==> src/rtl/uart_rx_pkg.sv <==
// rtl/uart_rx_pkg.sv - shared types and constants for the UART receive control path
//
// Purpose : state encoding, supported oversampling ratios and the sample-point
//           offset used by the receive FSM and its edge/bit counter.
// Ports   : none (package).

package uart_rx_pkg;

    typedef enum logic [2:0] {
        ST_IDLE,
        ST_START,
        ST_DATA,
        ST_PARITY,
        ST_STOP
    } rx_state_t;

    localparam int unsigned PS_8  = 8;
    localparam int unsigned PS_16 = 16;
    localparam int unsigned PS_32 = 32;

    // The majority vote finishes at edge ps/2+1; the pulse lands one edge later.
    localparam int unsigned SP_OFS = 2;

    // Unsupported ratios fall back to the slowest-safe setting of 8.
    function automatic int unsigned norm_prescale(input int unsigned ps);
        if (ps == PS_16 || ps == PS_32) begin
            return ps;
        end
        return PS_8;
    endfunction

endpackage

==> src/rtl/uart_rx_fsm_edge_bit_counter.sv <==
// rtl/uart_rx_fsm_edge_bit_counter.sv - oversampling edge and frame bit counter
//
// Purpose : counts oversampling edges within a bit (0..ps_q-1) and bits within
//           a frame; bit_cnt advances when edge_cnt wraps.
// Ports   : clk, rst (async, active-low)
//           cnt_en   - advance the edge counter this cycle
//           clr      - force both counters to 0 (wins over cnt_en)
//           ps_q     - latched oversampling ratio
//           edge_cnt - edge index within the current bit
//           bit_cnt  - bit index within the frame
//           bit_done - current edge is the last edge of the bit

module edge_bit_counter #(
    parameter int PRESCALE_W = 6
) (
    input  logic                  clk,
    input  logic                  rst,
    input  logic                  cnt_en,
    input  logic                  clr,
    input  logic [PRESCALE_W-1:0] ps_q,
    output logic [PRESCALE_W-1:0] edge_cnt,
    output logic [3:0]            bit_cnt,
    output logic                  bit_done
);

    assign bit_done = (edge_cnt == ps_q - PRESCALE_W'(1));

    always_ff @(posedge clk or negedge rst) begin
        if (!rst) begin
            edge_cnt <= '0;
            bit_cnt  <= '0;
        end else if (clr) begin
            edge_cnt <= '0;
            bit_cnt  <= '0;
        end else if (cnt_en) begin
            if (bit_done) begin
                edge_cnt <= '0;
                bit_cnt  <= bit_cnt + 4'd1;
            end else begin
                edge_cnt <= edge_cnt + PRESCALE_W'(1);
            end
        end
    end

endmodule

==> src/rtl/uart_rx_fsm.sv <==
// rtl/uart_rx_fsm.sv - UART receiver control state machine
//
// Purpose : detects the start edge, sequences start/data/parity/stop bits,
//           issues one-cycle enables to the sampler, deserializer and
//           checkers, and folds checker results into data_valid/frame_err.
// Ports   : clk, rst (async, active-low)
//           rx_in       - synchronized serial line, idle high
//           par_en      - frame has a parity bit (latched at frame start)
//           prescale    - oversampling ratio 8/16/32 (latched at frame start)
//           strt_glitch, par_err, stp_err - registered checker results
//           edge_cnt, bit_cnt - position within the frame
//           dat_samp_en - sampler enable, high outside IDLE
//           deser_en, strt_chk_en, par_chk_en, stp_chk_en - one-cycle pulses
//           data_valid, frame_err - one-cycle end-of-frame status pulses

module uart_rx_fsm
    import uart_rx_pkg::*;
#(
    parameter int PRESCALE_W = 6,
    parameter int DATA_BITS  = 8
) (
    input  logic                  clk,
    input  logic                  rst,
    input  logic                  rx_in,
    input  logic                  par_en,
    input  logic [PRESCALE_W-1:0] prescale,
    input  logic                  strt_glitch,
    input  logic                  par_err,
    input  logic                  stp_err,
    output logic [PRESCALE_W-1:0] edge_cnt,
    output logic [3:0]            bit_cnt,
    output logic                  dat_samp_en,
    output logic                  deser_en,
    output logic                  strt_chk_en,
    output logic                  par_chk_en,
    output logic                  stp_chk_en,
    output logic                  data_valid,
    output logic                  frame_err
);

    localparam logic [3:0] LAST_DATA = 4'(DATA_BITS);

    rx_state_t             state;
    rx_state_t             state_next;
    logic [PRESCALE_W-1:0] ps_q;
    logic                  pen_q;
    logic                  perr_q;

    logic                  cnt_en;
    logic                  cnt_clr;
    logic                  bit_done;
    logic                  frame_start;
    logic                  pre_sp;
    logic                  frame_done;
    logic                  frame_bad;

    edge_bit_counter #(
        .PRESCALE_W (PRESCALE_W)
    ) u_counter (
        .clk      (clk),
        .rst      (rst),
        .cnt_en   (cnt_en),
        .clr      (cnt_clr),
        .ps_q     (ps_q),
        .edge_cnt (edge_cnt),
        .bit_cnt  (bit_cnt),
        .bit_done (bit_done)
    );

    always_comb begin
        state_next = state;
        cnt_en     = 1'b0;
        cnt_clr    = 1'b0;
        case (state)
            ST_IDLE: begin
                cnt_clr = 1'b1;
                if (!rx_in) begin
                    state_next = ST_START;
                end
            end
            ST_START: begin
                cnt_en = 1'b1;
                if (bit_done) begin
                    if (strt_glitch) begin
                        state_next = ST_IDLE;
                        cnt_clr    = 1'b1;
                    end else begin
                        state_next = ST_DATA;
                    end
                end
            end
            ST_DATA: begin
                cnt_en = 1'b1;
                if (bit_done && bit_cnt == LAST_DATA) begin
                    state_next = pen_q ? ST_PARITY : ST_STOP;
                end
            end
            ST_PARITY: begin
                cnt_en = 1'b1;
                if (bit_done) begin
                    state_next = ST_STOP;
                end
            end
            ST_STOP: begin
                cnt_en = 1'b1;
                if (bit_done) begin
                    // Both exits restart the frame counters from zero.
                    cnt_clr    = 1'b1;
                    state_next = rx_in ? ST_IDLE : ST_START;
                end
            end
            default: begin
                state_next = ST_IDLE;
                cnt_clr    = 1'b1;
            end
        endcase
    end

    // A new frame begins on entry to START from IDLE or directly from STOP.
    assign frame_start = (state_next == ST_START) &&
                         (state == ST_IDLE || state == ST_STOP);

    // Enables are registered, so decode the edge just before the sample point;
    // the pulse then appears while edge_cnt equals ps_q/2 + SP_OFS.
    assign pre_sp = (edge_cnt == (ps_q >> 1) + PRESCALE_W'(SP_OFS - 1));

    assign frame_done = (state == ST_STOP) && bit_done;
    assign frame_bad  = stp_err | perr_q;

    always_ff @(posedge clk or negedge rst) begin
        if (!rst) begin
            state <= ST_IDLE;
        end else begin
            state <= state_next;
        end
    end

    always_ff @(posedge clk or negedge rst) begin
        if (!rst) begin
            ps_q   <= PRESCALE_W'(PS_8);
            pen_q  <= 1'b0;
            perr_q <= 1'b0;
        end else begin
            if (frame_start) begin
                ps_q   <= PRESCALE_W'(norm_prescale(32'(prescale)));
                pen_q  <= par_en;
                perr_q <= 1'b0;
            end else if (state == ST_PARITY && bit_done) begin
                perr_q <= par_err;
            end
        end
    end

    always_ff @(posedge clk or negedge rst) begin
        if (!rst) begin
            dat_samp_en <= 1'b0;
            deser_en    <= 1'b0;
            strt_chk_en <= 1'b0;
            par_chk_en  <= 1'b0;
            stp_chk_en  <= 1'b0;
            data_valid  <= 1'b0;
            frame_err   <= 1'b0;
        end else begin
            dat_samp_en <= (state_next != ST_IDLE);
            deser_en    <= (state == ST_DATA)   && pre_sp;
            strt_chk_en <= (state == ST_START)  && pre_sp;
            par_chk_en  <= (state == ST_PARITY) && pre_sp;
            stp_chk_en  <= (state == ST_STOP)   && pre_sp;
            data_valid  <= frame_done && !frame_bad;
            frame_err   <= frame_done &&  frame_bad;
        end
    end

endmodule

==> config.mk <==
export PLATFORM = asap7
export DESIGN_NAME = uart_rx_fsm
export DESIGN_NICKNAME = d
export VERILOG_FILES = /design/src/rtl/uart_rx_pkg.sv /design/src/rtl/uart_rx_fsm_edge_bit_counter.sv /design/src/rtl/uart_rx_fsm.sv
export SDC_FILE = /design/constraint.sdc
export NUM_CORES = 1
export LEC_CHECK = 0
export BUFFER_PORTS_ARGS = -buffer_cell BUFx2_ASAP7_75t_R
export CORE_UTILIZATION = 48
export CORNER = WC
export DETAILED_ROUTE_END_ITERATION = 6
export MAX_ROUTING_LAYER = M5
export PLACE_DENSITY = 0.71
export SETUP_SLACK_MARGIN = 40.0
export SLEW_MARGIN = 20
export SYNTH_ARGS = -nofsm -noshare
export SYNTH_HDL_FRONTEND = slang
export SYNTH_HIERARCHICAL = 1
export SYNTH_MINIMUM_KEEP_SIZE = 0
export SYNTH_SLANG_ARGS = --single-unit
==> constraint.sdc <==
# times in ps, capacitances in fF
create_clock -name clk -period 980 [get_ports clk]
set_input_delay 147 -clock clk [delete_from_list [all_inputs] [get_ports clk]]
set_output_delay 147 -clock clk [all_outputs]
set_load 2 [all_outputs]
# ---- After elaboration in Yosys (flattened, before gate mapping)
# Index checks and enable logic that the tools add are counted.
dict set report word_totals {
  reg_bits 28
  in_bits 13
  output_inout_bits 17
  word_cells 75
}
dict set report op_classes {
  add_sub_neg 4
  eq_ne 10
  mux 26
  bitwise_logic 1
  reduce_logical 21
}
# op n
set op_table {}
lappend op_table {{6-bit 2-to-1 mux} 5}
lappend op_table {{3-bit 2-to-1 mux} 6}
lappend op_table {{3-bit one-hot mux with 5 select lines} 1}
lappend op_table {{6-bit equality test} 2}
lappend op_table {{4-bit 2-to-1 mux} 3}
lappend op_table {{1-bit logical AND} 10}
lappend op_table {{1-bit 2-to-1 mux} 9}
lappend op_table {{5-bit by 1-bit adder with 6-bit output (second input constant)} 1}
lappend op_table {{6-bit by 1-bit adder with 6-bit output (second input constant)} 1}
lappend op_table {{3-bit by 1-bit equality test with 1-bit output (second input constant)} 2}
lappend op_table {{3-bit by 2-bit equality test with 1-bit output (second input constant)} 2}
lappend op_table {{6-bit by 5-bit equality test with 1-bit output (second input constant)} 1}
lappend op_table {{6-bit equality test (second input constant)} 1}
lappend op_table {{2-bit nonzero test} 3}
lappend op_table {{6-bit by 1-bit subtractor with 6-bit output (second input constant)} 1}
lappend op_table {{4-bit by 1-bit adder with 4-bit output (second input constant)} 1}
lappend op_table {{4-bit equality test (second input constant)} 1}
lappend op_table {{4-bit OR reduction} 1}
lappend op_table {{3-bit equality test (second input constant)} 1}
lappend op_table {{3-bit zero test} 1}
lappend op_table {{1-bit one-hot mux with 3 select lines} 1}
lappend op_table {{3-bit nonzero test} 1}
lappend op_table {{1-bit logical OR} 2}
lappend op_table {{2-bit 2-to-1 mux} 1}
lappend op_table {{other kinds (4)} 4}

# ---- Depth between registers and ports, before layout
# Gate-level depths: netlist (run 1).
dict set report logic_depth {
  word_depth 9
  ltp_mapped 16
  mapped_depth_nobuf 15
}

# ---- By module
# The synthesis (run 1) kept the hierarchy.
# mod n_inst cells_each area_each_um2 seq_area_each_um2
set modules_own_cells {}
lappend modules_own_cells {uart_rx_fsm 1 93 12.451 5.686}
lappend modules_own_cells {edge_bit_counter 1 89 11.431 3.791}

# ---- Worst setup path before layout (run 1)
# No wires, ideal clock.
dict set report synth_timing {
  kind {reg2reg}
  startpoint {register ps_q[3]}
  endpoint {register u_counter.edge_cnt[4]}
  setup_time_ps 35.9
  arrival_ps 713.0
  required_ps 944.1
  path_slack_ps 231.1
  stages_incl_launch_ff 17
  path_buffers 1
  period_less_slack_ps 748.9
  cell_sequence {DFFASRHQNx1 INVx1 OR4x2 OR4x1 OA21x2 AO21x2 INVx5 BUFx6f AO21x1 NAND2x1 AO32x1 INVx1 INVx1 AO21x1 OR2x2 XNOR2x2 AND3x1}
}
dict set report synth_via {
  elab_chain_cells 5
  word_cells_on_any_way 9
  classes_between {add/sub (1); eq/ne (1); mux (6); reduce/logical (1)}
}
# element line_no
set synth_lines {}
lappend synth_lines {{from (decl)} uart_rx_fsm.sv:45} ;# logic [PRESCALE_W-1:0] ps_q;
lappend synth_lines {{from (signal assigned)} uart_rx_fsm.sv:140} ;# ps_q <= PRESCALE_W'(PS_8);
lappend synth_lines {{from (signal assigned)} uart_rx_fsm.sv:145} ;# ps_q <= PRESCALE_W'(norm_prescale(32'(prescale)));
lappend synth_lines {{6-bit by 1-bit subtractor with 6-bit output *} uart_rx_fsm_edge_bit_counter.sv:26} ;# assign bit_done = (edge_cnt == ps_q - PRESCALE_W'(1));
lappend synth_lines {{6-bit equality test *} uart_rx_fsm_edge_bit_counter.sv:26}
lappend synth_lines {{net bit_done} uart_rx_fsm.sv:51} ;# logic bit_done;
lappend synth_lines {{1-bit 2-to-1 mux (on tied branches)} {uart_rx_fsm.sv:83, uart_rx_fsm.sv:106}}
lappend synth_lines {{1-bit one-hot mux with 3 select lines *} uart_rx_fsm.sv:74} ;# case (state)
lappend synth_lines {{net cnt_clr} uart_rx_fsm.sv:50} ;# logic cnt_clr;
lappend synth_lines {{6-bit 2-to-1 mux / 2-bit nonzero test (equally long branches)} --}
lappend synth_lines {{to (signal assigned)} uart_rx_fsm_edge_bit_counter.sv:40} ;# edge_cnt <= edge_cnt + PRESCALE_W'(1);
lappend synth_lines {{to (decl)} uart_rx_fsm_edge_bit_counter.sv:21} ;# output logic [PRESCALE_W-1:0] edge_cnt,
# Mark *: on every way through the listed nets, which the timed path passes. The rest lies on a longest branch. The select of a mux whose other input is x is not followed.
# A chain may end at the register's enable or synchronous reset.

# ---- Worst setup path after layout (run 1)
# Same ends and word-level chain as after synthesis.

==> metrics.md, run 1 <==
| Metric | Value |
|---|---|
| Number of buffers added on ports | 29 |
| Row count | 25 |
| Critical Path Sink Type | flop |
| Fraction of layout cells with a size suffix above 1 | 0.296 |
| Hold Worst Slack | approximately 87 ps |
| Hold Fails Final Rpt | 0 |
| Sequential-to-total area share from yosys stat | 0.397 |
| CP Class | flop to flop |
| Die X-Extent | slightly above 9 um |
| Vias in the first global route | around 1,500 |
| Total power | 0.0000847 W |
| Via count | 1,687 |
| Slew @ Worst Pin | ~170 ps |
| RR Startpoint | ps_q[3] |
| Register area | approximately 9.5 um2 |
| Synth-to-Final Area Change | 18.9% |
| Initial Utilization | 0.504 |
| Dpl hpwl | 335 um |
| Outcome | finished clean |
| Critical Path Start Type | flop |
| Core ar. | between 40 and 50 um2 |
| Max Clk Rate | 1300 MHz |
| Global-route wire length before repair | between 700 and 800 um |
| Syn Inst Count | around 180 |
| Post_cts resized | 0 |
| Setup TNS | 0 ps |
| WL final | between 400 and 500 um |
| Endpoints failing setup | 0 |
| Worst-Skew Late Latency | about 76 ps |
| Footprint of the multi-input gates | about 12 um2 |
| Critical-path maximum fanout | 14 |
| Global route overflow | 0 |
| Max Clock Skew | between 7 and 8 ps |
| Num ports | 30 |
| Syn Area/Cell | about 0.13 um2 |
| Pleak | 294 nW |
| Max Slew Vio Count | 0 |
| Maxcap violations | 0 |
| Post-synthesis cell type count | 36 |
| Worst slew margin | 0.468 |
| Depth of the CTS H-tree | 1 |
| Synth Warn # | 33 |
| RSZ-0062 raised after global routing | false |
| Worst hold path class | input port to async pin |
| Crit path launch | ps_q[3] |
| Routed length per instance | around 1.4 um |
| Die area | between 80 and 90 um2 |
| Die Height | ~9.1 um |
| Nets | 254 |
| CTS Buffer Depth | 2 |
| First DRT Iteration DRCs | 26 |
| Postcts setup bufs | 0 |
| Gpl congestion | about 0.58 |
| Arr. time, crit path | roughly 830 ps |
| Num CTS Buffers | 3 |
| Min cycle time layout | approximately 770 ps |
| Layout fillers | approximately 280 |
| Register bit total from synthesis | 25 |
| Largest net degree at the start of global routing | 26 |
| CTS tree | done |
| DRT antenna net count | 0 |
| Clock-pin slew on the worst setup and hold paths | about 70 ps |
| Worst endpoint required time | 1038 ps |
| Root buffer cell | BUFx2 |
| Pwr Density | 2980 mW/mm2 |
| CTS Hold Buffers Added | 0 |
| Vias per inst | a little under 6 |
| Drt drc | 0 |
| Total iterations of the first detailed-routing run | 3 |
| Crit share post-route | 0.786 |
| Ant. Diodes | 0 |
| Finished Layout Cells | 290 |
| Mapped cell area | between 20 and 25 um2 |
| Setup ws final | roughly 210 ps |
| Placed Cells | ~290 |
| VDD IR max | slightly below 700 uV |
| GRT Util Overall | 0.0886 |
| Post-place setup slack | roughly 220 ps |
| Sink Count | 25 |
-- cell usage in the layout (no fill, tap or decap) --
cell         netlist  layout
AO221x1            1       1
AND2x2             6       6
INVx5              1       1
AND4x1             7       7
OA211x2            2       2
OA21x2             9       9
AND5x1             1       1
XOR2x2             4       4
NOR2x1             4       4
TIEHIx1            2      25
AO32x1             3       3
OR4x2              1       1
AO21x2             1       1
OAI21x1            6       6
NAND3x1            2       2
BUFx2              3      32
NOR3x1             1       1
XOR2x1             1       1
DFFASRHQNx1       25      25
INVx1             35      35
XNOR2x2            4       4
INVx2              2       2
AOI21x1            5       5
OR2x2              4       4
OR4x1             12      12
INVx4              0       1
NAND2x1            9       9
AO31x2             1       1
OR3x1              9       9
AND3x1             8       8
XNOR2x1            1       1
TIELOx1            1      10
AO21x1             4       4
AND3x2             2       2
NOR2x2             1       1
-- cell usage after synthesis --
cell | count | area share
OR3x1 | 9 | 0.033
BUFx4f | 1 | 0.0049
AND3x1 | 8 | 0.029
XOR2x1 | 1 | 0.0073
AND4x1 | 7 | 0.030
TIELOx1 | 1 | 0.0018
NOR2x2 | 1 | 0.0061
INVx2 | 2 | 0.0049
NOR2x1 | 4 | 0.015
AO32x1 | 3 | 0.015
TIEHIx1 | 2 | 0.0037
INVx1 | 35 | 0.064
NOR3x1 | 1 | 0.0067
OR2x2 | 4 | 0.015
NAND2x1 | 9 | 0.033
OA21x2 | 9 | 0.038
XNOR2x2 | 4 | 0.027
XOR2x2 | 4 | 0.027
AO21x2 | 1 | 0.0043
OR4x2 | 1 | 0.0049
DFFASRHQNx1 | 25 | 0.40
OA211x2 | 2 | 0.0098
INVx5 | 1 | 0.0043
AND3x2 | 2 | 0.0085
AOI21x1 | 5 | 0.024
OAI21x1 | 6 | 0.029
AO221x1 | 1 | 0.0061
NAND3x1 | 2 | 0.013
BUFx6f | 3 | 0.018
AND2x2 | 6 | 0.022
OR4x1 | 12 | 0.051
AO31x2 | 1 | 0.0098
XNOR2x1 | 1 | 0.0073
BUFx2 | 3 | 0.0092
AND5x1 | 1 | 0.0049
AO21x1 | 4 | 0.015
-- worst max-delay path, cell delays in order, from the launching register on --
cell and delay [ps]:
DFFASRHQNx1 106, INVx1 28, OR4x2 83, OR4x1 61, OA21x2 30, AO21x2 49
INVx5 28, AO21x1 35, NAND2x1 13, AO32x1 46, INVx1 32, INVx1 56
AO21x1 54, OR2x2 45, XNOR2x2 45, AND3x1 36
-- report_power, final --
part | switching (W) | leakage, nW | internal [W]
logic | 0.0000230 | 238 | 0.0000208
registers | 0.00000656 | 51.2 | 0.0000235
clock network | 0.00000760 | 4.24 | 0.00000296
-- sequential cells by signal, indices dropped and copies added, names as in the netlist --
name                count
par_chk_en              1
u_counter/edge_cnt      6
pen_q                   1
frame_err               1
deser_en                1
stp_chk_en              1
ps_q                    3
perr_q                  1
data_valid              1
dat_samp_en             1
strt_chk_en             1
u_counter/bit_cnt       4
state                   3
-- metrics by stage --
step	utilization	area, um2
after global routing	0.599	28.4
after detailed placement	0.593	28.1
after global placement	0.593	28.1
after CTS	0.599	28.4
final	0.599	28.4
after floorplan	-	25.3
-- final timing paths --
kind	endpoint	slack (ps)	depth (start not counted)
setup / recovery	u_counter/edge_cnt[4]	210	15
hold / removal	par_chk_en	87	1
setup reg to reg	u_counter/edge_cnt[4]	210	15
hold reg to reg	ps_q[4]	88	1
max in group asynchronous	ps_q[3]	806	1
min in group clk	data_valid	87	3
-- routing by layer --
layer,up-vias,global-route usage,wire length [um]
M7,-,-,0
M1,684,-,-
M5,0,0.0238,14
M4,15,0.0217,37
M2,913,0.168,175
M6,0,-,0
M3,75,0.121,189
-- logic make-up (layout without fill, tap and decap cells) --
group	count (synthesis)	after routing	share of synthesized area
flops	25	25	0.397
simple gates	67	67	0.272
compound gates	32	32	0.151
other cells	3	35	0.00549
buf+inv	45	71	0.106
xor+xnor	10	10	0.0684
-- layout make-up --
class                      count  share of cell area
clock buffer                   3             0.00770
inverter                      38              0.0616
clock inverter                 1             0.00308
multi-input combinational    109               0.414
sequential                    25               0.334
timing repair buffer          29              0.0745
tie                           35              0.0539
tap                           50              0.0514
Power figures use the tool's default switching activity.
==> inputs of run 2 (changes only) <==
- clock period: 980 -> 710 ps (I/O delays scaled with it)
==> metrics.md, run 2 (same netlist as run 1, synthesis figures left out) <==
| Metric | Value |
|---|---|
| Die area | 82.0 um2 (unchanged) |
| Top Registers | u_counter/edge_cnt (6), u_counter/bit_cnt (4) (unchanged) |
| RR Startpoint | ps_q[3] (unchanged) |
| Pleak | 319 nW (was 294 nW) |
| CP delay by family, top | simple AND/OR/NAND/NOR gates (unchanged) |
| GRT Util Overall | 0.0897 (was 0.0886) |
| Max Clk Rate | 1510 MHz (was 1300 MHz) |
| Total iterations of the first detailed-routing run | 3 (unchanged) |
| Die Height | 9.05 um (unchanged) |
| Largest net degree at the start of global routing | 26 (unchanged) |
| Max stage delay cell, worst path | DFFASRHQNx1 (unchanged) |
| WL final | 421 um (was 417 um) |
| WP buf/inv | 4 (unchanged) |
| Depth of the CTS H-tree | 1 (unchanged) |
| Gpl congestion | 0.567 (was 0.577) |
| Worst endpoint required time | 760 ps (was 1038 ps) |
| Hold Fails Final Rpt | 0 (unchanged) |
| Reg2reg end | u_counter/edge_cnt[4] (unchanged) |
| DRT antenna net count | 0 (unchanged) |
| CTS Hold Buffers Added | 0 (unchanged) |
| M4 Wirelength | 32 um (was 37 um) |
| Clock-pin slew on the worst setup and hold paths | 67 ps (was 70 ps) |
| Row count | 25 (unchanged) |
| Setup TNS | 0 ps (unchanged) |
| Fraction of layout cells with a size suffix above 1 | 0.346 (was 0.296) |
| Pwr Density | 4250 mW/mm2 (was 2980 mW/mm2) |
| Endpoints failing setup | 0 (unchanged) |
| Nets | 268 (was 254) |
| Max Slew Vio Count | 0 (unchanged) |
| CTS tree | done (unchanged) |
| Number of buffers added on ports | 29 (unchanged) |
| Worst slew margin | 0.487 (was 0.468) |
| CP Class | flop to flop (unchanged) |
| Drt drc | 0 (unchanged) |
| Crit path launch | ps_q[3] (unchanged) |
| Most frequent cells in the layout | BUFx2, INVx1, DFFASRHQNx1, TIEHIx1, OR4x1 (was INVx1, BUFx2, DFFASRHQNx1, TIEHIx1, OR4x1) |
| Critical Path Sink Type | flop (unchanged) |
| Num CTS Buffers | 3 (unchanged) |
| VDD IR max | 959 uV (was 685 uV) |
| Crit share post-route | 0.936 (was 0.786) |
| Num ports | 30 (unchanged) |
| Min cycle time layout | 664 ps (was 770 ps) |
| Maxcap violations | 0 (unchanged) |
| Worst hold path class | input port to async pin (unchanged) |
| CP cell instances | INVx2 -> OR4x2 -> OR4x1 -> OA21x2 -> AO21x2 -> INVx5 -> AO21x1 -> NAND2x1 -> AO32x1 -> INVx2 -> INVx3 -> AO21x1 -> OR2x2 -> XNOR2x2 -> AND3x1 (was INVx1 -> OR4x2 -> OR4x1 -> OA21x2 -> AO21x2 -> INVx5 -> AO21x1 -> NAND2x1 -> AO32x1 -> INVx1 -> INVx1 -> AO21x1 -> OR2x2 -> XNOR2x2 -> AND3x1) |
| Max incr delay on CP | 105 ps (was 106 ps) |
| Routed length per instance | 1.38 um (was 1.44 um) |
| Top reg by flops | u_counter/edge_cnt (unchanged) |
| Sink Count | 25 (unchanged) |
| First DRT Iteration DRCs | 24 (was 26) |
| Most common cell after layout, fill and taps aside | BUFx2 (was INVx1) |
| Outcome | finished clean (unchanged) |
| Slew @ Worst Pin | 164 ps (was 170 ps) |
| Core ar. | 47.4 um2 (unchanged) |
| Hold Worst Slack | 45.8 ps (was 86.6 ps) |
| Synth-to-Final Area Change | 23.9% (was 18.9%) |
| Ant. Diodes | 0 (unchanged) |
| R2R depth | 15 (unchanged) |
| Internal reg-to-reg setup slack | 46 ps (was 210 ps) |
| Vias in the first global route | 1,678 (was 1,537) |
| RSZ-0062 raised after global routing | true (was false) |
| Max Clock Skew | 7.51 ps (was 7.62 ps) |
| Vias per inst | 5.76 (was 5.82) |
| Worst-Skew Late Latency | 74 ps (was 76 ps) |
| Dpl hpwl | 343 um (was 335 um) |
| Critical-path maximum fanout | 4 (was 14) |
| Util after Layout | 0.624 (was 0.599) |
| Global route overflow | 0 (unchanged) |
| M3 wire length | 198 um (was 189 um) |
| Initial Utilization | 0.504 (unchanged) |
| Global-route wire length before repair | 719 um (was 702 um) |
| CTS Buffer Depth | 2 (unchanged) |
| Die X-Extent | 9.05 um (unchanged) |
| Arr. time, crit path | 714 ps (was 829 ps) |
| Max reg flops | 6 (unchanged) |
| M2 wire length | 178 um (was 175 um) |
| Critical Path Start Type | flop (unchanged) |
| Root buffer cell | BUFx2 (unchanged) |
| Via count | 1,752 (was 1,687) |
run 2: cell count changes in the layout (fill, tap and decap cells not counted), sizes merged:
cell  previous run  this run
BUF             32        47
INV             39        38
run 2: worst max path at each step:
| stage | slack (ps) | cells after the start | endpoint |
|---|---|---|---|
| 2_1_floorplan | 7 | 16 | u_counter/edge_cnt[4] |
| 3_3_place_gp | 31 | 15 | u_counter/edge_cnt[4] |
| 5_1_grt | 30 | 15 | u_counter/edge_cnt[4] |
| 6_report | 46 | 15 | u_counter/edge_cnt[4] |
| 3_5_place_dp | 25 | 15 | u_counter/edge_cnt[4] |
| 4_1_cts | 46 | 15 | u_counter/edge_cnt[4] |
run 2: per-layer routing:
| metal | vias up | share of wire | track usage |
|---|---|---|---|
| M7 | - | 0 | - |
| M6 | 0 | 0 | - |
| M5 | 0 | 0.029 | 0.0184 |
| M4 | 14 | 0.076 | 0.0233 |
| M3 | 68 | 0.47 | 0.136 |
| M2 | 959 | 0.42 | 0.159 |
| M1 | 711 | - | - |
run 2: repair_timing:
item,4_1_cts,5_1_grt
setup buffers,3,4
pin swaps,0,3
setup endpoints to repair,2,2
endpoints found under the hold margin,0,0
gates resized for setup,1,0
run 2: cell type report:
class,count,area (um2)
fill,296,17.8
clock buffer,4,0.423
tap,50,1.46
multi-input combinational,109,11.8
timing repair buffer,43,3.13
tie,35,1.53
sequential,25,9.48
inverter,38,1.81
run 2: metrics by stage:
step / std cells / power [W] / instance area (um2) / worst slack [ps]
6_report: 304 / 0.000126 / 29.6 / 45.8
5_1_grt: 304 / 0.000131 / 29.6 / 29.8
4_1_cts: 300 / 0.000125 / 29.3 / 45.8
3_5_place_dp: 293 / 0.000106 / 28.6 / 25.4
3_3_place_gp: 293 / 0.000106 / 28.6 / 30.9
2_1_floorplan: 214 / 0.0000954 / 25.4 / 7.03
run 2: where the power goes:
part / switching [W] / leakage [nW] / internal [W] / total (W)
Clock: 0.00000981 / 7.07 / 0.00000807 / 0.0000179
Sequential: 0.00000631 / 51.2 / 0.0000325 / 0.0000388
Combinational: 0.0000364 / 260 / 0.0000325 / 0.0000691
Total: 0.0000525 / 319 / 0.0000730 / 0.000126
==> inputs of run 3 (changes only) <==
- ABC_AREA: not set -> 1
- PLACE_DENSITY: 0.71 -> 0.7
- SLEW_MARGIN: 20 -> 10
==> metrics.md, run 3 <==
| Metric | Value |
|---|---|
| Hold Crit Depth | 3 |
| Number of buffers added on ports | 29 (unchanged) |
| Num ports | 30 (unchanged) |
| Routed length per instance | 1.26 um (was 1.38 um) |
| Post-synthesis cell type count | 27 (was 36) |
| Net Sw Power | 0.0000805 W (was 0.0000525 W) |
| Syn Area/Cell | 0.125 um2 (was 0.131 um2) |
| Worst-Skew Late Latency | 76 ps (was 74 ps) |
| Clock-pin slew on the worst setup and hold paths | 71 ps (was 67 ps) |
| Synth-to-Final Area Change | 20.8% (was 23.9%) |
| Max Clk Rate | 1540 MHz (was 1510 MHz) |
| Dpl hpwl | 359 um (was 343 um) |
| DRT antenna net count | 0 (unchanged) |
| Sink Count | 25 (unchanged) |
| Endpoints failing setup | 0 (unchanged) |
| Placed Area | 33.0 um2 (was 28.6 um2) |
| Initial Utilization | 0.508 (was 0.504) |
| Most frequent cells in the layout | BUFx2, INVx1, DFFASRHQNx1, TIEHIx1, NAND2x1 (was BUFx2, INVx1, DFFASRHQNx1, TIEHIx1, OR4x1) |
| Max reg flops | 6 (unchanged) |
| Critical Path Start Type | flop (unchanged) |
| Worst hold path class | input port to flop (was input port to async pin) |
| Final Cell Area | 33.8 um2 (was 29.6 um2) |
| Depth of the CTS H-tree | 1 (unchanged) |
| Total power | 0.000175 W (was 0.000126 W) |
| Global route overflow | 0 (unchanged) |
| Die Height | 9.64 um (was 9.05 um) |
| Maxcap violations | 0 (unchanged) |
| Pleak | 337 nW (was 319 nW) |
| Global-route wire length before repair | 733 um (was 719 um) |
| Nets | 304 (was 268) |
| Sequential-to-total area share from yosys stat | 0.338 (was 0.397) |
| M2 wire length | 187 um (was 178 um) |
| Setup TNS | 0 ps (unchanged) |
| Register bit total from synthesis | 25 (unchanged) |
| Via count | 1,863 (was 1,752) |
| Drt drc | 0 (unchanged) |
| Vias per inst | 5.42 (was 5.76) |
| Switching Fraction | 0.460 (was 0.417) |
| RSZ-0062 raised after global routing | false (was true) |
| Synth Warn # | 33 (unchanged) |
| M3 wire length | 199 um (was 198 um) |
| Hold Fails Final Rpt | 0 (unchanged) |
| Share of flip-flops with an asynchronous set or reset | 1.00 (unchanged) |
| Highest Signal Layer | M5 (unchanged) |
| Gpl congestion | 0.554 (was 0.567) |
| Arr. time, crit path | 706 ps (was 714 ps) |
| Logic pwr share | 0.660 (was 0.549) |
| CTS Buffer Depth | 2 (unchanged) |
| VDD IR max | 1260 uV (was 959 uV) |
| Int Pwr | 0.0000940 W (was 0.0000730 W) |
| Fraction of layout cells with a size suffix above 1 | 0.352 (was 0.346) |
| Clk pwr share | 0.082 (was 0.142) |
| Post-synth top area cell | DFFASRHQNx1 (unchanged) |
| Max Clock Skew | 9.13 ps (was 7.51 ps) |
| First DRT Iteration DRCs | 34 (was 24) |
| Util after Layout | 0.614 (was 0.624) |
| Worst slew margin | 0.466 (was 0.487) |
| Row count | 27 (was 25) |
| Num CTS Buffers | 3 (unchanged) |
| Total iterations of the first detailed-routing run | 2 (was 3) |
| Max Slew Vio Count | 0 (unchanged) |
| Slew @ Worst Pin | 171 ps (was 164 ps) |
| Largest net degree at the start of global routing | 26 (unchanged) |
| Critical-path maximum fanout | 4 (unchanged) |
| Sequential Power Share | 0.258 (was 0.309) |
| Crit share post-route | 0.915 (was 0.936) |
| Min cycle time layout | 650 ps (was 664 ps) |
| Core ar. | 55.1 um2 (was 47.4 um2) |
| GRT Util Overall | 0.0804 (was 0.0897) |
| Die area | 92.9 um2 (was 82.0 um2) |
| Die X-Extent | 9.64 um (was 9.05 um) |
| Ys flop type | DFFASRHQNx1 (unchanged) |
| Internal reg-to-reg setup slack | 60 ps (was 46 ps) |
| Vias in the first global route | 1,713 (was 1,678) |
| Top cells by count, synth | INVx1, DFFASRHQNx1, NAND2x1, NOR2x1, AND2x2 (was INVx1, DFFASRHQNx1, OR4x1) |
| Critical Path Sink Type | flop (unchanged) |
| Ant. Diodes | 0 (unchanged) |
| CP Class | flop to flop (unchanged) |
| M4 Wirelength | 28 um (was 32 um) |
| CTS tree | done (unchanged) |
| Top cell type's share of synthesized area | 0.338 (was 0.397) |
| Top Registers | u_counter/edge_cnt (6), u_counter/bit_cnt (4) (unchanged) |
| Top reg by flops | u_counter/edge_cnt (unchanged) |
| Area contributors post-synth | DFFASRHQNx1, NAND2x1, NOR2x1 (was DFFASRHQNx1, INVx1, OR4x1) |
| R2R depth | 17 (was 15) |
| WL final | 435 um (was 421 um) |
| Outcome | finished clean (unchanged) |
| Worst endpoint required time | 767 ps (was 760 ps) |
| Pwr Density | 5170 mW/mm2 (was 4250 mW/mm2) |
| Mapped cell area | 28.0 um2 (was 23.9 um2) |
| Root buffer cell | BUFx2 (unchanged) |
| Most common cell after layout, fill and taps aside | BUFx2 (unchanged) |
| Most common cell in the netlist | INVx1 (unchanged) |
| Syn Inst Count | 224 (was 182) |
[run 3: worst paths after layout]
| path | start | to |
|---|---|---|
| hold / removal | stp_err | data_valid |
| max in group asynchronous | rst | ps_q[3] |
| setup / recovery | ps_q[3] | u_counter/edge_cnt[5] |
| setup reg to reg | ps_q[3] | u_counter/edge_cnt[5] |
| hold reg to reg | perr_q | data_valid |
| min in group asynchronous | rst | dat_samp_en |
[run 3: area by class of cell]
class                      instances  area (um2)
multi-input combinational        146        16.1
timing repair buffer              41        2.99
inverter                          46        2.16
clock inverter                     1      0.0875
tie                               28        1.22
fill                             330        21.3
clock buffer                       3       0.219
tap                               54        1.57
sequential                        25        9.48
[run 3: repair_timing]
action,CTS,global route
pin swaps,2,2
setup buffers,3,3
gates resized for setup,0,2
setup endpoints to repair,2,2
hold buffers,0,0
hold endpoints to repair,0,0
[run 3: layer usage]
layer  vias to the layer above  GRT usage
M2                         989      0.150
M6                           0          -
M1                         778          -
M7                           -          -
M3                          73      0.118
M5                           0     0.0203
M4                          23     0.0131
[run 3: stage by stage]
step | setup slack, ps | std cells | hold slack [ps]
after floorplan | 15.7 | 249 | 63.7
after global placement | 24.9 | 334 | 98.5
after detailed placement | 21.3 | 334 | 98.2
after CTS | 40.0 | 341 | 43.6
after global routing | 37.9 | 344 | 40.1
final | 60.2 | 344 | 45.1
[run 3: worst max-delay path, cell delays in order (launching register included)]
cell,delay (ps)
DFFASRHQNx1,113
INVx2,26
NOR2x2,23
AND2x4,33
NOR2x1,17
XOR2x2,42
NAND2x1,28
NOR2x2,29
INVx4,17
NAND3x2,15
AO21x2,45
NOR2x2,31
NOR2x2,28
NAND2x1,34
OR3x1,43
NOR2x1,23
XOR2x2,55
AND2x4,27
[run 3: power by group through the flow]
stage          Clock [W]  Combinational, W  Sequential [W]
2_1_floorplan          0         0.0000942       0.0000466
3_5_place_dp           0          0.000111       0.0000462
4_1_cts        0.0000148          0.000114       0.0000450
6_report       0.0000143          0.000115       0.0000451
3_3_place_gp           0          0.000111       0.0000461
5_1_grt        0.0000156          0.000122       0.0000457
[run 3: logic make-up after synthesis]
kind of cell / after synthesis / share of synthesized area
buffers and inverters: 50 / 0.0911
other: 3 / 0.00469
flip-flops: 25 / 0.338
XOR/XNOR: 13 / 0.0744
AND/OR/NAND/NOR: 99 / 0.359
AO/OA/AOI/OAI: 34 / 0.132
